The PDK used here is IHP SG13G2 with a modified .lib file: the timing, capacitance and power values were changed, while the .lef, .gds and wire RC files are unchanged. All results below are for the modified .lib, and differ from what the original PDK gives.

==> config.mk <==
export PLATFORM = ihp-sg13g2
export DESIGN_NAME = datapath_sequencer
export DESIGN_NICKNAME = d
export VERILOG_FILES = /design/src/rtl/seq_pkg.sv /design/src/rtl/seq_decoder.sv /design/src/rtl/datapath_sequencer.sv
export SDC_FILE = /design/constraint.sdc
export NUM_CORES = 1
export LEC_CHECK = 0
export ABC_AREA = 1
export BUFFER_PORTS_ARGS = -buffer_cell sg13g2_buf_2
export CAP_MARGIN = 20
export CORE_UTILIZATION = 25
export DETAILED_ROUTE_END_ITERATION = 12
export LIB_FILES = /design/modified/sg13g2_stdcell_typ_1p20V_25C.lib
export PLACE_DENSITY = 0.53
export SYNTH_ARGS = -nofsm -noshare
export SYNTH_HDL_FRONTEND = slang
export SYNTH_HIERARCHICAL = 1
export SYNTH_SLANG_ARGS = --single-unit
==> constraint.sdc <==
create_clock -name clk -period 2.8 [get_ports clk]
set_input_delay 0.56 -clock clk [delete_from_list [all_inputs] [get_ports clk]]
set_output_delay 0.56 -clock clk [all_outputs]
set_load 0.005 [all_outputs]
==> src/rtl/seq_pkg.sv <==
// Shared types for the datapath sequencer: opcodes, FSM states, ALU op codes and decoded controls.
package seq_pkg;

    typedef enum logic [3:0] {
        OP_R    = 4'h0,
        OP_LW   = 4'h4,
        OP_SW   = 4'h5,
        OP_ADDI = 4'h6,
        OP_LI   = 4'h7,
        OP_BEQ  = 4'h8
    } opcode_e;

    typedef enum logic [2:0] {
        S_IDLE   = 3'd0,
        S_DECODE = 3'd1,
        S_EXEC   = 3'd2,
        S_MEM    = 3'd3,
        S_WB     = 3'd4
    } state_e;

    localparam logic [3:0] ALU_ADD = 4'h0;
    localparam logic [3:0] ALU_SUB = 4'h1;
    localparam logic [3:0] ALU_BEQ = 4'hA;

    typedef struct packed {
        logic        legal;
        logic        writes_reg;
        logic        uses_mem;
        logic        is_store;
        logic        is_branch;
        logic        ovf_class;
        logic        alu_src1;
        logic        alu_src2;
        logic        mem_to_reg;
        logic [3:0]  alu_op;
        logic [2:0]  rd_addr1;
        logic [2:0]  rd_addr2;
        logic [2:0]  wr_addr;
        logic [15:0] imm;
    } ctrl_t;

    // Only add/subtract can raise a meaningful overflow.
    function automatic logic is_add_class(input logic [3:0] op);
        return (op == ALU_ADD) || (op == ALU_SUB);
    endfunction

endpackage

==> src/rtl/seq_decoder.sv <==
// Combinational instruction decoder: 16-bit IR word -> ctrl_t bundle.
module seq_decoder
    import seq_pkg::*;
#(
    parameter int IMM_W = 6
) (
    input  logic [15:0] ir_i,
    output ctrl_t       ctrl_o
);

    logic [15:0] imm_ext;

    assign imm_ext = {{(16-IMM_W){ir_i[IMM_W-1]}}, ir_i[IMM_W-1:0]};

    always_comb begin
        ctrl_o          = '0;
        ctrl_o.legal    = 1'b1;
        ctrl_o.rd_addr1 = ir_i[11:9];
        ctrl_o.rd_addr2 = ir_i[8:6];
        ctrl_o.wr_addr  = ir_i[8:6];
        ctrl_o.imm      = imm_ext;
        ctrl_o.alu_op   = ALU_ADD;
        case (ir_i[15:12])
            OP_R: begin
                ctrl_o.alu_op     = {1'b0, ir_i[2:0]};
                ctrl_o.wr_addr    = ir_i[5:3];
                ctrl_o.writes_reg = 1'b1;
                ctrl_o.ovf_class  = is_add_class({1'b0, ir_i[2:0]});
            end
            OP_ADDI: begin
                ctrl_o.alu_src2   = 1'b1;
                ctrl_o.writes_reg = 1'b1;
                ctrl_o.ovf_class  = 1'b1;
            end
            OP_LI: begin
                ctrl_o.alu_src1   = 1'b1;
                ctrl_o.alu_src2   = 1'b1;
                ctrl_o.writes_reg = 1'b1;
            end
            OP_LW: begin
                ctrl_o.alu_src2   = 1'b1;
                ctrl_o.mem_to_reg = 1'b1;
                ctrl_o.writes_reg = 1'b1;
                ctrl_o.uses_mem   = 1'b1;
            end
            OP_SW: begin
                ctrl_o.alu_src2 = 1'b1;
                ctrl_o.uses_mem = 1'b1;
                ctrl_o.is_store = 1'b1;
            end
            OP_BEQ: begin
                ctrl_o.alu_op    = ALU_BEQ;
                ctrl_o.is_branch = 1'b1;
            end
            default: begin
                // Undefined opcode: drive nothing onto the datapath.
                ctrl_o = '0;
            end
        endcase
    end

endmodule

==> src/rtl/datapath_sequencer.sv <==
// Multi-cycle control FSM for the regfile/ALU/data-memory datapath.
// Build option SEQ_OVF_TRAP_EN: ALU overflow on an add-class op halts the sequencer.
module datapath_sequencer
    import seq_pkg::*;
#(
    parameter int IMM_W = 6
) (
    input  logic        clk,
    input  logic        reset,
    input  logic        instr_valid,
    input  logic [15:0] instr,
    output logic        instr_ready,
    input  logic        alu_ovf,
    input  logic        alu_take_branch,
    output logic [2:0]  rd_addr1,
    output logic [2:0]  rd_addr2,
    output logic [2:0]  wr_addr,
    output logic [15:0] imm_out,
    output logic [3:0]  alu_op,
    output logic        alu_src1,
    output logic        alu_src2,
    output logic        mem_write,
    output logic        mem_to_reg,
    output logic        reg_write,
    output logic        done,
    output logic        branch_taken,
    output logic        illegal,
    output logic        ovf_ctrl,
    output state_e      state_dbg
);

`ifdef SEQ_OVF_TRAP_EN
    localparam logic TRAP_EN = 1'b1;
`else
    localparam logic TRAP_EN = 1'b0;
`endif

    // Handshake: an instruction transfers on a rising edge where instr_valid
    // and instr_ready are both high; instr_ready is only ever high in IDLE.

    state_e      state_q;
    logic [15:0] ir_q, ir_d;
    ctrl_t       ctrl_q, ctrl_d;
    logic        ready_q;
    logic        reg_write_q;
    logic        mem_write_q;
    logic        done_q;
    logic        illegal_q;
    logic        ovf_pulse_q;
    logic        halt_q;
    logic        accept;
    logic        ovf_hit;

    assign accept  = (state_q == S_IDLE) && instr_valid && ready_q;
    assign ir_d    = accept ? instr : ir_q;
    assign ovf_hit = alu_ovf && ctrl_q.ovf_class;

    // Decode the word being captured so controls are registered on entry to DECODE.
    seq_decoder #(.IMM_W(IMM_W)) u_decoder (
        .ir_i   (ir_d),
        .ctrl_o (ctrl_d)
    );

    always_ff @(posedge clk) begin
        if (reset) begin
            state_q     <= S_IDLE;
            ir_q        <= '0;
            ctrl_q      <= '0;
            ready_q     <= 1'b0;
            reg_write_q <= 1'b0;
            mem_write_q <= 1'b0;
            done_q      <= 1'b0;
            illegal_q   <= 1'b0;
            ovf_pulse_q <= 1'b0;
            halt_q      <= 1'b0;
        end else begin
            ready_q     <= 1'b0;
            reg_write_q <= 1'b0;
            mem_write_q <= 1'b0;
            done_q      <= 1'b0;
            illegal_q   <= 1'b0;
            ovf_pulse_q <= 1'b0;
            case (state_q)
                S_IDLE: begin
                    if (accept) begin
                        ir_q      <= ir_d;
                        ctrl_q    <= ctrl_d;
                        state_q   <= S_DECODE;
                        done_q    <= !ctrl_d.legal;
                        illegal_q <= !ctrl_d.legal;
                    end else begin
                        ready_q <= !halt_q;
                    end
                end
                S_DECODE: begin
                    if (!ctrl_q.legal) begin
                        state_q <= S_IDLE;
                        ready_q <= !halt_q;
                    end else begin
                        state_q <= S_EXEC;
                        done_q  <= ctrl_q.is_branch;
                    end
                end
                S_EXEC: begin
                    if (ctrl_q.is_branch) begin
                        state_q <= S_IDLE;
                        ready_q <= !halt_q;
                    end else if (ctrl_q.uses_mem) begin
                        state_q     <= S_MEM;
                        mem_write_q <= ctrl_q.is_store;
                        done_q      <= ctrl_q.is_store;
                    end else begin
                        // Overflow is judged here, on the EXEC -> WB edge.
                        state_q     <= S_WB;
                        done_q      <= 1'b1;
                        reg_write_q <= ctrl_q.writes_reg && !(TRAP_EN && ovf_hit);
                        ovf_pulse_q <= ovf_hit;
                        halt_q      <= halt_q || (TRAP_EN && ovf_hit);
                    end
                end
                S_MEM: begin
                    if (ctrl_q.is_store) begin
                        state_q <= S_IDLE;
                        ready_q <= !halt_q;
                    end else begin
                        state_q     <= S_WB;
                        reg_write_q <= 1'b1;
                        done_q      <= 1'b1;
                    end
                end
                S_WB: begin
                    state_q <= S_IDLE;
                    ready_q <= !halt_q;
                end
                default: begin
                    state_q <= S_IDLE;
                end
            endcase
        end
    end

    // Write strobes are masked by reset so an abandoned instruction never commits.
    assign reg_write    = reg_write_q && !reset;
    assign mem_write    = mem_write_q && !reset;
    assign instr_ready  = ready_q;
    assign done         = done_q;
    assign illegal      = illegal_q;
    assign branch_taken = done_q && ctrl_q.is_branch && alu_take_branch;
    assign ovf_ctrl     = ovf_pulse_q || halt_q;
    assign rd_addr1     = ctrl_q.rd_addr1;
    assign rd_addr2     = ctrl_q.rd_addr2;
    assign wr_addr      = ctrl_q.wr_addr;
    assign imm_out      = ctrl_q.imm;
    assign alu_op       = ctrl_q.alu_op;
    assign alu_src1     = ctrl_q.alu_src1;
    assign alu_src2     = ctrl_q.alu_src2;
    assign mem_to_reg   = ctrl_q.mem_to_reg;
    assign state_dbg    = state_q;

endmodule

==> ihp-sg13g2_excerpts/config.mk <==
# From ihp-sg13g2/config.mk (excerpt)
# A value set with ?= is a default, which the design's own settings replace.
export DONT_USE_CELLS += \
sg13g2_lgcp_1 \
sg13g2_sighold \
sg13g2_slgcp_1 \
sg13g2_dfrbp_2
export IO_PLACER_V ?= Metal2
export IO_PLACER_H ?= Metal3
export MIN_ROUTING_LAYER    ?= Metal2
export MAX_ROUTING_LAYER    ?= Metal5
==> ihp-sg13g2_excerpts/tech.lef <==
# From ihp-sg13g2/lef/sg13g2_tech.lef (excerpt)
LAYER Metal2
  TYPE ROUTING ;
  DIRECTION VERTICAL ;
  PITCH 0.48 ;
  WIDTH 0.20 ;
END Metal2
LAYER Metal3
  TYPE ROUTING ;
  DIRECTION HORIZONTAL ;
  PITCH 0.42 ;
  WIDTH 0.20 ;
END Metal3
LAYER Metal4
  TYPE ROUTING ;
  DIRECTION VERTICAL ;
  PITCH 0.48 ;
  WIDTH 0.20 ;
END Metal4
LAYER Metal5
  TYPE ROUTING ;
  DIRECTION HORIZONTAL ;
  PITCH 0.42 ;
  WIDTH 0.20 ;
END Metal5
# From ihp-sg13g2/lef/sg13g2_stdcell.lef (excerpt)
SITE CoreSite
  CLASS CORE ;
  SIZE 0.48 BY 3.78 ;
END CoreSite
==> ihp-sg13g2_excerpts/setRC.tcl <==
# From ihp-sg13g2/setRC.tcl (excerpt)
# kohm/um and pF/um, for estimates until the routed wires are extracted.
set_layer_rc -layer Metal2 -resistance 2.53519E-03 -capacitance 1.69121E-04
set_layer_rc -layer Metal3 -resistance 1.54329E-03 -capacitance 1.82832E-04
set_layer_rc -layer Metal4 -resistance 6.31424E-04 -capacitance 1.66454E-04
set_layer_rc -layer Metal5 -resistance 6.84051E-04 -capacitance 8.57431E-05
set_wire_rc -signal -resistance 2.07259E-03 -capacitance 1.73072E-04
set_wire_rc -clock -resistance 2.48603E-03 -capacitance 1.44812E-04
==> ihp-sg13g2_excerpts/modified/cells.lib <==
/* Modified .lib (not the original IHP SG13G2 values) */
/* An excerpt, not the whole library; the values are the modified ones that the flow read. Cells:
   for some kinds of gate, the type with the most total area after synthesis of the first run. Some
   cells of the worst setup path after layout of the first run are included. Some of that path's
   arcs have their delay table, with only the index points near the path's slews and loads. Where
   several tables fit an arc's edges, the slowest sets its delay; tables that set no delay on this
   path are left out. The other tables are samples, cut to their first index points. Everything else
   is left out. */
/* /design/modified/sg13g2_stdcell_typ_1p20V_25C.lib (modified) */
library (sg13g2_stdcell_typ_1p20V_25C) {
  delay_model : table_lookup;
  capacitive_load_unit (1,pf);
  leakage_power_unit : "1pW";
  time_unit : "1ns";
  voltage_unit : "1V";
  nom_voltage : 1.2;
  power_lut_template (POWER_7x7ds1) {
    variable_1 : input_transition_time;
    variable_2 : total_output_net_capacitance;
  }
  lu_table_template (TIMING_DELAY_7x7ds1) {
    variable_1 : input_net_transition;
    variable_2 : total_output_net_capacitance;
  }
  power_lut_template (passive_POWER_7x1ds1) {
    variable_1 : input_transition_time;
  }
  cell (sg13g2_a21oi_1) {
    area : 9.072;
    cell_leakage_power : 192.321;
    pin (Y) {
      direction : "output";
      function : "!((A1*A2)+B1)";
      timing () {
        related_pin : "B1";
        timing_sense : negative_unate;
        timing_type : combinational;
        when : "(A1 * !A2)";
        cell_rise (TIMING_DELAY_7x7ds1) {
          index_1 ("0.0186, 0.0966");
          index_2 ("0.001, 0.0234");
          values ( \
            "0.0681478, 0.273938", \
            "0.11007, 0.328203" \
          );
        }
      }
    }
    pin (A1) {
      direction : "input";
      capacitance : 0.00241114;
    }
    pin (A2) {
      direction : "input";
      capacitance : 0.00243959;
    }
    pin (B1) {
      direction : "input";
      capacitance : 0.00230263;
    }
  }
  cell (sg13g2_and2_1) {
    area : 9.072;
    cell_leakage_power : 205.039;
    pin (X) {
      direction : "output";
      function : "(A*B)";
      timing () {
        related_pin : "A";
        timing_sense : positive_unate;
        timing_type : combinational;
        cell_rise (TIMING_DELAY_7x7ds1) {
          index_1 ("0.0186, 0.0966, 0.174");
          index_2 ("0.001, 0.0234, 0.039");
          values ( \
            "0.0709383, 0.144538, 0.1913", \
            "0.105381, 0.180022, 0.226703", \
            "0.127984, 0.203509, 0.250431" \
          );
        }
      }
    }
    pin (A) {
      direction : "input";
      capacitance : 0.00259341;
    }
    pin (B) {
      direction : "input";
      capacitance : 0.00258684;
    }
  }
  cell (sg13g2_buf_1) {
    area : 7.2576;
    cell_leakage_power : 198.571;
    pin (X) {
      direction : "output";
      function : "A";
    }
    pin (A) {
      direction : "input";
      capacitance : 0.00187861;
    }
  }
  cell (sg13g2_buf_2) {
    area : 9.072;
    pin (X) {
      direction : "output";
      function : "A";
      timing () {
        related_pin : "A";
        timing_sense : positive_unate;
        timing_type : combinational;
        cell_rise (TIMING_DELAY_7x7ds1) {
          index_1 ("0.174, 0.3294, 0.6408");
          index_2 ("0.001, 0.0468");
          values ( \
            "0.127152, 0.205663", \
            "0.165015, 0.248094", \
            "0.217012, 0.310769" \
          );
        }
      }
    }
    pin (A) {
      direction : "input";
      capacitance : 0.00217399;
    }
  }
  cell (sg13g2_dfrbpq_1) {
    area : 48.9888;
    cell_leakage_power : 959.77;
    pin (Q) {
      direction : "output";
      function : "IQ";
      timing () {
        related_pin : "CLK";
        timing_sense : non_unate;
        timing_type : rising_edge;
        cell_fall (TIMING_DELAY_7x7ds1) {
          index_1 ("0.0186, 0.0966, 0.174");
          index_2 ("0.001, 0.0234");
          values ( \
            "0.239142, 0.324133", \
            "0.297436, 0.382622", \
            "0.336624, 0.421766" \
          );
        }
      }
    }
    pin (CLK) {
      direction : "input";
      capacitance : 0.00310204;
      internal_power () {
        rise_power (passive_POWER_7x1ds1) {
          index_1 ("0.0186, 0.0966");
          values ( \
            "0.0102735, 0.00991427" \
          );
        }
      }
    }
    pin (D) {
      direction : "input";
      capacitance : 0.00158997;
    }
    pin (RESET_B) {
      direction : "input";
      capacitance : 0.00569706;
    }
    ff (IQ,IQN) {
      clear : "RESET_B'";
      clocked_on : "CLK";
      next_state : "D";
    }
  }
  cell (sg13g2_inv_1) {
    area : 5.4432;
    cell_leakage_power : 59.223;
    pin (Y) {
      direction : "output";
      function : "!(A)";
      timing () {
        related_pin : "A";
        timing_sense : negative_unate;
        timing_type : combinational;
        cell_rise (TIMING_DELAY_7x7ds1) {
          index_1 ("0.0186, 0.0966, 0.174");
          index_2 ("0.001, 0.0234");
          values ( \
            "0.0310527, 0.128194", \
            "0.0601484, 0.192342", \
            "0.0746835, 0.243155" \
          );
        }
      }
      internal_power () {
        related_pin : "A";
        rise_power (POWER_7x7ds1) {
          index_1 ("0.0186, 0.0966, 0.174");
          index_2 ("0.001, 0.0234");
          values ( \
            "0.00208017, 0.00267497", \
            "0.00207955, 0.00234386", \
            "0.00233092, 0.00226756" \
          );
        }
      }
    }
    pin (A) {
      direction : "input";
      capacitance : 0.0031542;
    }
  }
  cell (sg13g2_mux2_1) {
    area : 18.144;
    cell_leakage_power : 261.119;
    pin (X) {
      direction : "output";
      function : "(!S*A0)+(S*A1)";
      timing () {
        related_pin : "S";
        timing_sense : positive_unate;
        timing_type : combinational;
        when : "(!A0 * A1)";
        cell_fall (TIMING_DELAY_7x7ds1) {
          index_1 ("0.3294, 0.6408");
          index_2 ("0.001, 0.0234");
          values ( \
            "0.225528, 0.307687", \
            "0.28106, 0.370793" \
          );
        }
      }
    }
    pin (A0) {
      direction : "input";
      capacitance : 0.00333666;
    }
    pin (A1) {
      direction : "input";
      capacitance : 0.00346153;
    }
    pin (S) {
      direction : "input";
      capacitance : 0.00606037;
    }
  }
  cell (sg13g2_nand2_1) {
    area : 7.2576;
    cell_leakage_power : 89.3702;
    pin (Y) {
      direction : "output";
      function : "!(A*B)";
    }
    pin (A) {
      direction : "input";
      capacitance : 0.00265506;
    }
    pin (B) {
      direction : "input";
      capacitance : 0.00273987;
    }
  }
  cell (sg13g2_nand3_1) {
    area : 9.072;
    pin (Y) {
      direction : "output";
      function : "!(A*B*C)";
      timing () {
        related_pin : "B";
        timing_sense : negative_unate;
        timing_type : combinational;
        cell_fall (TIMING_DELAY_7x7ds1) {
          index_1 ("0.0966, 0.174");
          index_2 ("0.0234, 0.039, 0.0648");
          values ( \
            "0.249833, 0.354519, 0.526939", \
            "0.285164, 0.391679, 0.564706" \
          );
        }
      }
    }
    pin (A) {
      direction : "input";
      capacitance : 0.00264939;
    }
    pin (B) {
      direction : "input";
      capacitance : 0.00276873;
    }
    pin (C) {
      direction : "input";
      capacitance : 0.00274084;
    }
  }
  cell (sg13g2_nor2b_1) {
    area : 9.072;
    pin (Y) {
      direction : "output";
      function : "!(A+!B_N)";
      timing () {
        related_pin : "A";
        timing_sense : negative_unate;
        timing_type : combinational;
        cell_rise (TIMING_DELAY_7x7ds1) {
          index_1 ("0.0186, 0.0966");
          index_2 ("0.001, 0.0234");
          values ( \
            "0.0540427, 0.257175", \
            "0.0891288, 0.311141" \
          );
        }
      }
    }
    pin (A) {
      direction : "input";
      capacitance : 0.00283578;
    }
    pin (B_N) {
      direction : "input";
      capacitance : 0.00219795;
    }
  }
  cell (sg13g2_nor2b_2) {
    area : 12.7008;
    cell_leakage_power : 411.778;
    pin (Y) {
      direction : "output";
      function : "!(A+!B_N)";
    }
    pin (A) {
      direction : "input";
      capacitance : 0.0055015;
    }
    pin (B_N) {
      direction : "input";
      capacitance : 0.00260006;
    }
  }
  cell (sg13g2_o21ai_1) {
    area : 9.072;
    cell_leakage_power : 138.038;
    pin (Y) {
      direction : "output";
      function : "!((A1+A2)*B1)";
      timing () {
        related_pin : "A1";
        timing_sense : negative_unate;
        timing_type : combinational;
        cell_fall (TIMING_DELAY_7x7ds1) {
          index_1 ("0.0186, 0.0966, 0.174");
          index_2 ("0.001, 0.0234, 0.039");
          values ( \
            "0.0551478, 0.168247, 0.245254", \
            "0.0871225, 0.2101, 0.287665", \
            "0.106964, 0.245495, 0.326123" \
          );
        }
      }
      internal_power () {
        related_pin : "B1";
        rise_power (POWER_7x7ds1) {
          index_1 ("0.0186, 0.0966");
          index_2 ("0.001, 0.0234, 0.039");
          values ( \
            "0.00170888, 0.00222709, 0.0022194", \
            "0.00155412, 0.00198893, 0.00202825" \
          );
        }
      }
    }
    pin (A1) {
      direction : "input";
      capacitance : 0.0032704;
    }
    pin (A2) {
      direction : "input";
      capacitance : 0.00324038;
    }
    pin (B1) {
      direction : "input";
      capacitance : 0.00311334;
    }
  }
  cell (sg13g2_tiehi) {
    area : 7.2576;
    cell_leakage_power : 112.648;
    pin (L_HI) {
      direction : "output";
      function : "1";
    }
  }
}
Results with the modified .lib:
Word-level counts from Yosys, hierarchy flattened
Index checks and enable logic that the tools add are counted.
- reductions and logical operators: 22
- bitwise logic cells: 3
- equal/unequal tests: 11
- muxes and demuxes: 34
- operators with widths (operator ; count):
    2-to-1 mux 16 bit ; 2
    2-to-1 mux 1 bit ; 19
    == test 4 x 3 -> 1 bit (second input constant) ; 4
    OR reduction 4 bit ; 4
    2-to-1 mux 3 bit ; 4
    case mux 3 bit (4 select lines) ; 1
    case mux 4 bit (2 select lines) ; 1
    logical AND 1 bit ; 7
    == test 3 x 1 -> 1 bit (second input constant) ; 2
    == test 3 x 2 -> 1 bit (second input constant) ; 2
    logical NOT 3 bit ; 2
    2-to-1 mux 6 bit ; 1
    case mux 3 bit (2 select lines) ; 1
    OR reduction 6 bit ; 1
    case mux 1 bit (5 select lines) ; 1
    OR reduction 5 bit ; 1
    == test 4 bit (second input constant) ; 1
    logical NOT 4 bit ; 1
    case mux 1 bit (2 select lines) ; 2
    case mux 1 bit (4 select lines) ; 1
    OR reduction 2 bit ; 2
    == test 3 bit (second input constant) ; 1
    inverter 1 bit ; 3
    logical NOT 1 bit ; 2
    other kinds (4) ; 4
- output and inout port bits: 42
- bits of input ports: 21
- logic and storage cells: 92
- register bits: 63

Logic depth before layout (Yosys ltp)
Gate-level depths: netlist of the first run.
- depth in word-level cells: 10
- mapped depth: 16
- depth with buffers taken out: 13

Hierarchy
The synthesis of the first run kept the hierarchy.
- by module, submodules not included (module ; cells each ; area each (um^2) ; instances ; sequential area each (um^2)):
    datapath_sequencer ; 321 ; 5388.8 ; 1 ; 3086.3
    seq_decoder ; 64 ; 562.5 ; 1 ; 0.0

Worst setup path before layout of the first run
Ideal clock, no wire load.
- path kind: in2reg
- start point: input port instr_valid
- end point: register ctrl_q (netlist bit imm_out[10])
- buffers on the path: 3
- setup time: 0.206 ns
- setup slack: 0.501 ns
- cell stages on the path: 13
- arrival: 2.093 ns
- required time: 2.594 ns
- path through: nand2_1 > inv_1 > nand3_1 > buf_4 > buf_16 > mux2_1 > inv_1 > nand2_2 > mux2_2 > nor2b_1 > buf_1 > o21ai_1 > a21oi_1
- RTL lines (element ; line ; RTL):
    from (decl) ; datapath_sequencer.sv:10 ; input logic instr_valid,
    to (signal assigned) ; datapath_sequencer.sv:87 ; ctrl_q <= ctrl_d;
    to (decl) ; datapath_sequencer.sv:43 ; ctrl_t ctrl_q, ctrl_d;

Final worst setup path of the first run
- start point: register state_q[1] (netlist: state_dbg[1])
- end point: register ctrl_q (netlist bit imm_out[8])
- longest elaborated chain between the ends: 7
- elaborated cells on any way between the ends: 13
- classes of those cells: eq/ne: 5; mux: 2; reduce/logical: 6
- RTL lines (element ; line ; RTL):
    from (decl) ; datapath_sequencer.sv:41 ; state_e state_q;
    from (signal assigned) ; datapath_sequencer.sv:66 ; state_q <= S_IDLE;
    from (signal assigned) ; datapath_sequencer.sv:88 ; state_q <= S_DECODE;
    from (signal assigned) ; datapath_sequencer.sv:97 ; state_q <= S_IDLE;
    logical NOT 3 bit * ; datapath_sequencer.sv:54 ; assign accept = (state_q == S_IDLE) && instr_valid && ready_q;
    logical AND 1 bit * (2 in a row) ; datapath_sequencer.sv:54 ;
    2-to-1 mux 16 bit * ; datapath_sequencer.sv:55 ; assign ir_d = accept ? instr : ir_q;
    via ir_d[14] ; datapath_sequencer.sv:42 ; logic [15:0] ir_q, ir_d;
    == test 4 x 3 -> 1 bit (tied with other cells) ; seq_decoder.sv:23 ; case (ir_i[15:12])
    OR reduction 6 bit (no source line) * ; -- ;
    2-to-1 mux 16 bit * ; seq_decoder.sv:23 ;
Mark *: on every way through the listed nets, which the timed path passes. The rest lies on a longest branch.
A chain may end at the register's enable or synchronous reset.

The excerpt's cells in the synthesized netlist of the first run
- instances and area (cell ; count ; area (um^2)):
    dfrbpq_1 ; 63 ; 3086.3
    inv_1 ; 71 ; 386.5
    o21ai_1 ; 42 ; 381.0
    a21oi_1 ; 38 ; 344.7
    buf_1 ; 46 ; 333.8
    mux2_1 ; 16 ; 290.3
    nand2_1 ; 37 ; 268.5
    nor2b_2 ; 9 ; 114.3
    nand3_1 ; 10 ; 90.7
    nor2b_1 ; 4 ; 36.3
    and2_1 ; 3 ; 27.2
    buf_2 ; 1 ; 9.1
    tiehi ; 1 ; 7.3
    other types (14) ; 44 ; 575.2
    total ; 385 ; 5951.2

Slew, load and delay along the final worst setup path of the first run
With extracted wires. A load is pins plus wire; the timer also models wire resistance, so a delay can differ from the table's value at that load.
- path kind: reg2reg
- clock arrival at the launching flip-flop: 0.2922 ns
- arc by arc (cell ; arc ; transitions ; wire delay to the input (ns) ; input transition (ns) ; fanout ; load capacitance (pF) ; cell delay (ns) ; output arrival (ns)):
    dfrbpq_1 ; CLK -> Q ; rise -> fall ; 0.0000 ; 0.0282 ; 4 ; 0.0195 ; 0.3164 ; 0.6085
    nor2_2 ; A -> Y ; fall -> rise ; 0.0002 ; 0.1046 ; 5 ; 0.0202 ; 0.1963 ; 0.8050
    nand3_1 ; B -> Y ; rise -> fall ; 0.0004 ; 0.1582 ; 6 ; 0.0359 ; 0.3627 ; 1.1681
    mux2_1 ; S -> X ; fall -> fall ; 0.0008 ; 0.3509 ; 4 ; 0.0200 ; 0.2994 ; 1.4683
    inv_1 ; A -> Y ; fall -> rise ; 0.0001 ; 0.1003 ; 2 ; 0.0129 ; 0.1317 ; 1.6002
    mux2_2 ; S -> X ; rise -> fall ; 0.0001 ; 0.1098 ; 4 ; 0.0176 ; 0.2614 ; 1.8617
    nor2b_1 ; A -> Y ; fall -> rise ; 0.0003 ; 0.0668 ; 3 ; 0.0130 ; 0.1903 ; 2.0523
    buf_2 ; A -> X ; rise -> rise ; 0.0002 ; 0.1937 ; 7 ; 0.0313 ; 0.1840 ; 2.2366
    o21ai_1 ; A1 -> Y ; rise -> fall ; 0.0004 ; 0.0828 ; 1 ; 0.0034 ; 0.0946 ; 2.3316
    a21oi_1 ; B1 -> Y ; fall -> rise ; 0.0000 ; 0.0622 ; 1 ; 0.0033 ; 0.1136 ; 2.4452
- arrival: 2.4452 ns
- required time: 2.8852 ns
- setup slack: 0.4400 ns

Results with the modified .lib:
==> reports/qor.txt, run 1 <==
HP Class: reg2reg
Failing checks: max-fanout violations
# fillers: 1553
Detailed Place HPWL: 8870 um
Synth area leaders: dfrbpq_1 52%, inv_1 6.5%, o21ai_1 6.4%
Max clock buf depth: 2
Layout area overhead: 23.3%
Clock latency on the worst-skew pair: 0.30 ns
Int Pwr: 2.37 mW
Core box area: 0.0232 mm^2
Routed wire per std cell: 21.8 um
Min-Delay Startpoint: ctrl_q[32]
Routed WL: 10900 um
FMAX: 424 MHz
Status: finished with violations
R2r setup slk: 0.44 ns
Die H: 189 um
CP startpoint kind: register
Power, Total: 2.84 mW
I/O Buffers: 62
Min Tclk post-route: 2.36 ns
Leak Pwr: 1970 nW
Share of cells above drive strength 1: 19.6%
Slew Limit Fails: 0
Final GP Congestion: 0.483
Post-route design area: 0.00734 mm^2
Post-synthesis register bit count: 63
Fin util: 31.6%
Part of the power in registers: 43.2%
Final antenna-violating net count: 0
Final period utilization: 84.3%
Total CTS buffers: 17
DRT iter0 DRCs: 97
Unrepaired setup endpoints after global routing: false
Tap Cells: 0
Final hold violations: 0
Via density: 4.89
Critical path required time: 2.89 ns
Synth area leader: dfrbpq_1
Switch share: 16.5%
Clock share of power: 48.1%
Full die area: 0.0358 mm^2
Ant. Diodes: 0
Syn Std Cell Area: 0.00595 mm^2
Final setup TNS: 0 ns
Clock root buffer: buf_8
Vias post-DR: 2441
Slew headroom: 86.0%
Placed cell areas: 0.00658 mm^2
Detailed Routing Iterations Pass 1: 4
GRT overflow: 0
Pwr dens: 387 mW/mm^2
DP Cell Count: 481
CP Max Fanout: 7
First-pass GRT wire length: 16900 um
Yosys cell types: 27
Clock sink total: 63
RR Startpoint: state_dbg[1]
Hold-fix buffers, CTS: 0
Fin nets: 521
Worst-Margin Slew: 0.351 ns
YS warnings: 4
Synthesized area per cell: 15.5 um^2
CTS H-Tree Depth: 4
Setup Fix Bufs, Post-CTS: 0
Core Rows: 40
Boundary pin count: 63
Switching power: 0.469 mW
Initial Utilization: 25.6%
Combinational share of power: 8.8%
Pin count of the biggest net entering global routing: 17
Die X-Extent: 189 um
Vias in the first global route: 2573
Yosys top cell area share: 51.9%
Post-CTS sizing: 0
CP endpoint kind: register
Sequential cell area fraction in the yosys report: 51.9%
Max-fanout violation count: 1
Final setup vio count: 0
Max Cap Viol: 0
GRT Resource Usage Total: 4.30%
Gate count after technology mapping: 385
DRC: 0
Initial antenna violation count: 0
Worst setup path startpoint: state_dbg[1]
Layout Skew: 0.00664 ns
Critical path type: reg2reg
CTS tree: done
Worst path arrival time: 2.45 ns
Final Non-Filler Cells: 499
Clk slew on worst S/H paths: 0.03 ns
Peak supply drop: 5.22 mV
[power by group through the flow]
stage                     logic [mW]  registers [mW]  clock network [mW]
after global routing           0.283            1.23                1.43
after CTS                      0.254            1.23                1.39
after global placement         0.251            1.24                   0
final                          0.249            1.23                1.37
after detailed placement       0.253            1.24                   0
after floorplan                0.206            1.23                   0
[placed cells by master, fill, tap and decap left out, drive strengths merged]
master | synthesis | routed
nor3 | 2 | 2
dfrbpq | 63 | 63
a21o | 2 | 2
mux2 | 17 | 17
nor2 | 11 | 11
and2 | 3 | 3
nand2b | 2 | 2
o21ai | 42 | 42
nor2b | 13 | 13
nand2 | 39 | 39
a21oi | 38 | 38
nand4 | 7 | 7
buf | 59 | 110
and3 | 1 | 1
nand3 | 10 | 10
inv | 75 | 76
tiehi | 1 | 63
[through the flow]
stage | hold WS (ns) | worst slack [ns]
final | 0.443 | 0.440
after global routing | 0.456 | 0.181
after CTS | 0.450 | 0.410
after detailed placement | 0.440 | 0.125
after global placement | 0.433 | 0.169
after floorplan | 0.404 | 0.501
[kinds of logic (layout without fill, tap and decap cells)]
group | after synthesis | after routing | synth area share [%]
AOI/OAI and AO/OA | 82 | 82 | 12.6
buffers and inverters | 134 | 186 | 17.2
DFF | 63 | 63 | 51.9
muxes | 17 | 17 | 5.21
other | 1 | 63 | 0.122
and+or+nand+nor | 88 | 88 | 13.0
[synth_stat cells (all sizes together)]
cell type / instances
nor3: 2
nand2b: 2
a21oi: 38
inv: 75
nor2: 11
nand4: 7
dfrbpq: 63
a21o: 2
nand3: 10
nor2b: 13
mux2: 17
tiehi: 1
o21ai: 42
and2: 3
buf: 59
and3: 1
nand2: 39
[worst max-delay path, cell delays in order, from the launching register on]
cell      delay, ns
dfrbpq_1       0.32
nor2_2         0.20
nand3_1        0.36
mux2_1         0.30
inv_1          0.13
mux2_2         0.26
nor2b_1        0.19
buf_2          0.18
o21ai_1        0.09
a21oi_1        0.11
[area by class of cell]
class	instances	area, um^2	share of cell area, %
multi-input combinational	187	1830	25.0
clock buffer	17	749	10.2
tie	63	457	6.23
clock inverter	1	5.44	0.0742
inverter	75	419	5.71
sequential	63	3090	42.1
timing repair buffer	93	789	10.8
[final timing paths]
kind	depth (start not counted)	endpoint
worst max-delay path	9	imm_out[8]
worst min-delay path	2	ovf_pulse_q
worst max register to register	9	imm_out[8]
worst min register to register	2	ovf_pulse_q
[per-layer routing]
layer,vias up,global-route usage [%],wire (um)
Metal3,22,7.35,4980
Metal5,-,0,0
Metal2,1027,10.1,5760
Metal1,1392,-,-
Metal4,0,0,110
Power figures use the tool's default switching activity.
==> inputs of run 2 (changes only) <==
- ABC_AREA: 1 -> 0
- PLACE_DENSITY: 0.53 -> 0.54
- clock period: 2.8 -> 2.1 ns (I/O delays scaled with it)
Results with the modified .lib:
==> run 2 against run 1 <==
  * The run still ends with max-fanout violations unresolved
  * Setup slack got worse by 0.43 ns
  * Sequential share of layout area fell by 3.1 points
  * Critical path depth rose by 3
  * Power rose by 31%
  * Wire length rose by 8.6%
  * Via count rose by 5.0%
  * Maximum frequency rose by 13%
==> reports/qor.txt, run 2 <==
Pwr dens: 472 mW/mm^2
Crit path max-delay family: simple AND/OR/NAND/NOR gates
I/O Buffers: 62
Tap Cells: 0
Leak Pwr: 1930 nW
Die X-Extent: 190 um
Cell with the most instances after synthesis: nand2_1
Power, Total: 3.74 mW
Metal4 Use GR: 0%
Detailed Routing Iterations Pass 1: 4
Initial Utilization: 25.7%
Unrepaired setup endpoints after global routing: true
Synth area leaders: dfrbpq_1 51%, nand2_1 9.2%, a21oi_1 6.3%
Slew headroom: 89.8%
Most common cell after layout, fill and taps aside: buf_2
Layout Skew: 0.00612 ns
Hold-fix buffers, CTS: 0
Mux share of post-synthesis cell area: 5.65%
Synth cell count leaders: 76 x nand2_1, 63 x dfrbpq_1, 50 x buf_1
Combinational share of power: 9.6%
Critical path required time: 2.18 ns
Worst path arrival time: 2.17 ns
Final GP Congestion: 0.477
Switching power: 0.575 mW
Ant. Diodes: 0
Max Cap Viol: 0
Final setup vio count: 0
First-pass GRT wire length: 17700 um
GRT Metal2 Usage: 11.5%
Yosys cell types: 32
GR Layer Usage Metal3: 7.03%
Routed WL: 11800 um
Routed wire per std cell: 23.3 um
DRT iter0 DRCs: 105
Total CTS buffers: 17
Status: finished with violations
Core box area: 0.0234 mm^2
CP startpoint kind: register
Failing checks: max-fanout violations
GR peak layer: Metal2
RR Startpoint: instr_ready
Clock share of power: 48.5%
Min-Delay Startpoint: alu_ovf
Pin count of the biggest net entering global routing: 17
Synth area leader: dfrbpq_1
Slowest CP cell: dfrbpq_2
Worst-Margin Slew: 0.256 ns
Slew Limit Fails: 0
Hold_ws: 0.326 ns
Final Non-Filler Cells: 506
Most used cell, CP: buf_2
Via density: 5.06
Clock root buffer: buf_8
HP Class: in2reg
Synthesized area per cell: 16.9 um^2
Clk slew on worst S/H paths: 0.03 ns
Vias in the first global route: 2677
FMAX: 478 MHz
Worst setup path startpoint: instr_ready
Layout area overhead: 32.0%
CTS tree: done
Vias post-DR: 2562
Die H: 190 um
Crit-path max cell delay: 0.29 ns
Fin nets: 528
Largest family of logic cells by synthesized area: simple AND/OR/NAND/NOR gates
CP Max Fanout: 7
Peak supply drop: 15.7 mV
Complex-gate fraction of the synthesized area: 8.46%
DRC: 0
Yosys top cell area share: 51.4%
Full die area: 0.0361 mm^2
Post-synthesis register bit count: 63
Final hold violations: 0
Final period utilization: 99.6%
Min Tclk post-route: 2.09 ns
Final antenna-violating net count: 0
YS warnings: 4
Switch share: 15.4%
Simple-Gate Fraction of Synth Area: 21.8%
XOR/XNOR Fraction of Synth Area: 0%
CTS H-Tree Depth: 4
Max clock buf depth: 2
Synth Flop Type: dfrbpq_1
Initial antenna violation count: 0
Crit path buf inv count: 4
Core Rows: 40
Int Pwr: 3.16 mW
Gate count after technology mapping: 355
Detailed Place HPWL: 9310 um
Share of cells above drive strength 1: 32.8%
GRT Resource Usage Total: 4.51%
Clock sink total: 63
Critical path type: reg2reg
Boundary pin count: 63
GRT overflow: 0
CP endpoint kind: register
Clock latency on the worst-skew pair: 0.30 ns
Max-fanout violation count: 1
Part of the power in registers: 41.9%
DP Cell Count: 480
Sequential cell area fraction in the yosys report: 51.4%
Crit-path cells: nand2_2, nor4_2, buf_4, mux2_2, nor3_2, nor2_2, buf_2, nor2b_2, buf_8, buf_2, nand2_1, a21oi_1
Syn Std Cell Area: 0.00601 mm^2
Most frequent cells in the layout: 69 x buf_2, 67 x nand2_1, 63 x tiehi, 62 x dfrbpq_1, 55 x buf_1
==> run 2: cell count changes in the layout (fill, tap and decap cells not counted), moves of 19 or more <==
| cell | before | now |
|---|---|---|
| a21oi_2 | 0 | 20 |
| inv_1 | 72 | 5 |
| nand2_1 | 37 | 67 |
| o21ai_1 | 42 | 6 |
| buf_1 | 30 | 55 |
| nor2b_1 | 4 | 23 |
==> run 2: cell families after synthesis <==
group / Yosys count
other: 1
multiplexers: 17
AO/OA/AOI/OAI: 54
buffers and inverters: 70
flip-flops: 63
AND/OR/NAND/NOR: 150
==> run 2: path summary, 6_finish.rpt <==
| check | to | slack, ns | cells past startpoint |
|---|---|---|---|
| setup reg to reg | imm_out[8] | 0.009 | 12 |
| setup / recovery | imm_out[8] | 0.009 | 12 |
| hold reg to reg | imm_out[6] | 0.46 | 2 |
| hold / removal | ovf_pulse_q | 0.33 | 2 |
==> run 2: power by group through the flow <==
stage          sequential [mW]  combinational [mW]  clock (mW)
2_1_floorplan             1.58               0.227           0
3_3_place_gp              1.58               0.278           0
3_5_place_dp              1.58               0.279           0
4_1_cts                   1.57               0.281        1.84
5_1_grt                   1.57               0.394        1.89
6_report                  1.57               0.360        1.81
==> run 2: layout make-up <==
cell class              instances  area (um^2)
clock buffers                  17          749
clock inverters                 1         5.44
fillers                      1549        15400
inverters                       7         47.2
multi-input cells             221         2320
flip-flops and latches         63         3090
tie cells                      63          457
repair buffers                134         1260
==> run 2: per-layer routing <==
layer	wire length (um)	share of wire, %	vias to the layer above
Metal4	246	2.1	0
Metal2	6510	55	1108
Metal3	5030	43	37
Metal5	0	0	-
Metal1	-	-	1417
==> run 2: per-stage QoR <==
step                      cell area [um^2]  util [%]  worst slack (ns)  TNS (ns)
final                                 7930      33.9           0.00904         0
after global routing                  7930      33.9            -0.102     -1.74
after floorplan                       6460         -            -0.188     -1.84
after detailed placement              6780      29.0            -0.171     -2.81
after global placement                6780      29.0           -0.0712     -1.08
after CTS                             7540      32.3           0.00705         0
==> run 2: worst reg2reg max path: stages (launching register included) <==
cell and delay, ns:
dfrbpq_2 0.29, nand2_2 0.07, nor4_2 0.21, buf_4 0.18, mux2_2 0.23, nor3_2 0.20, nor2_2 0.11, buf_2 0.11
nor2b_2 0.10, buf_8 0.11, buf_2 0.09, nand2_1 0.06, a21oi_1 0.11
==> run 2: repair_timing <==
action | 4_1_cts | 5_1_grt
endpoints found under the setup margin | 1 | 27
setup buffers | 0 | 9
resized for setup | 1 | 57
pin swaps | 0 | 21
==> inputs of run 3 (changes only) <==
- REMOVE_ABC_BUFFERS: unset -> 1
Results with the modified .lib:
==> run 3 against run 2 <==
  * The flow still finishes with violations (max-fanout violations)
  * Setup slack gained 0.036 ns
  * Non-clock buffer count fell by 12
  * Clock power is essentially flat
  * Combinational power is 19% lower
  * Design area decreased by 3.7%
  * Via count shrank 1.9%
  * Count of clock-buffer cells in the layout did not move
  * Largest cell class unchanged
==> reports/qor.txt, run 3 (synthesis results as in run 2) <==
Unrepaired setup endpoints after global routing: true
# fillers: 1559
Most common cell after layout, fill and taps aside: buf_2
Hold_ws: 0.311 ns
Final setup vio count: 0
Core Rows: 40
Full die area: 0.0361 mm^2
Detailed Routing Iterations Pass 1: 4
CP startpoint kind: register
Routed WL: 11400 um
Max clock buf depth: 2
Worst path arrival time: 2.13 ns
Pin count of the biggest net entering global routing: 17
Final hold violations: 0
DRC: 0
CP endpoint kind: register
Max Cap Viol: 0
Final antenna-violating net count: 0
Pre-CTS worst setup slack: -0.241 ns
Tap Cells: 0
Layout Skew: 0.00936 ns
Min Tclk post-route: 2.06 ns
Hold-fix buffers, CTS: 0
Clock sink total: 63
Vias post-DR: 2514
CTS H-Tree Depth: 4
Die X-Extent: 190 um
GRT Resource Usage Total: 4.52%
HP Class: in2reg
Leak Pwr: 1960 nW
Die H: 190 um
Failing checks: max-fanout violations
Boundary pin count: 63
CTS tree: done
Routed wire per std cell: 23.2 um
Final period utilization: 97.9%
Total CTS buffers: 17
Slew Limit Fails: 0
Vias in the first global route: 2762
Via density: 5.09
Most frequent cells in the layout: 74 x buf_2, 73 x nand2_1, 63 x tiehi, 61 x dfrbpq_1, 44 x buf_1
Fin nets: 516
FMAX: 487 MHz
Final WS setup: 0.0449 ns
Clock root buffer: buf_8
Pwr dens: 482 mW/mm^2
Initial antenna violation count: 0
GRT overflow: 0
Power, Total: 3.68 mW
Fin util: 32.7%
Peak supply drop: 5.08 mV
Share of cells above drive strength 1: 29.1%
Core box area: 0.0234 mm^2
Detailed Place HPWL: 9000 um
DRT iter0 DRCs: 75
Final GP Congestion: 0.487
Clk slew on worst S/H paths: 0.03 ns
Max-fanout violation count: 1
I/O Buffers: 62
First-pass GRT wire length: 18000 um
Worst-Margin Slew: 0.279 ns
Clock latency on the worst-skew pair: 0.30 ns
Ant. Diodes: 0
Critical path required time: 2.17 ns
Status: finished with violations
Slew headroom: 88.9%
CP Max Fanout: 6
Critical path type: reg2reg
Layout area overhead: 27.1%
Initial Utilization: 25.7%
==> run 3: power breakdown <==
group	switching (mW)	internal (mW)
logic	0.141	0.151
clock network	0.420	1.40
registers	0.00945	1.56
==> run 3: final timing paths <==
kind | slack [ns] | from | depth (start not counted) | endpoint
worst max-delay path | 0.04 | state_dbg[2] | 11 | done
worst max register to register | 0.04 | state_dbg[2] | 11 | done
worst min-delay path | 0.31 | alu_ovf | 2 | ovf_pulse_q
worst min register to register | 0.45 | alu_op[2] | 2 | alu_op[2]
==> run 3: repair_timing <==
item                                    4_1_cts  5_1_grt
gates resized for setup                       2       26
pin swaps                                     1        1
setup buffers                                 1        3
endpoints found under the setup margin       11       31
==> run 3: through the flow <==
stage | setup TNS, ns | cells | area, um^2
final | 0 | 494 | 7640
after CTS | 0 | 491 | 7490
after floorplan | -106.13 | 354 | 5740
after global routing | -2.26 | 494 | 7640
after global placement | -2.63 | 472 | 6720
after detailed placement | -4.26 | 472 | 6720
==> run 3: layout make-up <==
| type | count | area, um^2 | share of cell area (%) |
|---|---|---|---|
| Clock inverter | 1 | 5.44 | 0.0713 |
| Tie cell | 63 | 457 | 5.99 |
| Inverter | 7 | 39.9 | 0.523 |
| Multi-Input combinational cell | 221 | 2230 | 29.2 |
| Timing Repair Buffer | 122 | 1070 | 14.0 |
| Clock buffer | 17 | 749 | 9.81 |
| Sequential cell | 63 | 3090 | 40.5 |
==> run 3: worst max-delay path, cell delays in order, from the launching register on <==
cell	delay, ns
dfrbpq_2	0.29
nor4_2	0.21
buf_4	0.18
buf_2	0.11
mux2_2	0.21
nand2b_1	0.12
inv_2	0.07
nor2_2	0.08
inv_1	0.10
inv_1	0.06
a221oi_1	0.22
a21oi_1	0.16
==> run 3: layer usage <==
layer / GRT usage [%] / wire [um] / up-vias
Metal5: 0 / 11 / -
Metal2: 10.5 / 5900 / 1093
Metal4: 0 / 87 / 3
Metal3: 7.88 / 5430 / 33
Metal1: - / - / 1385
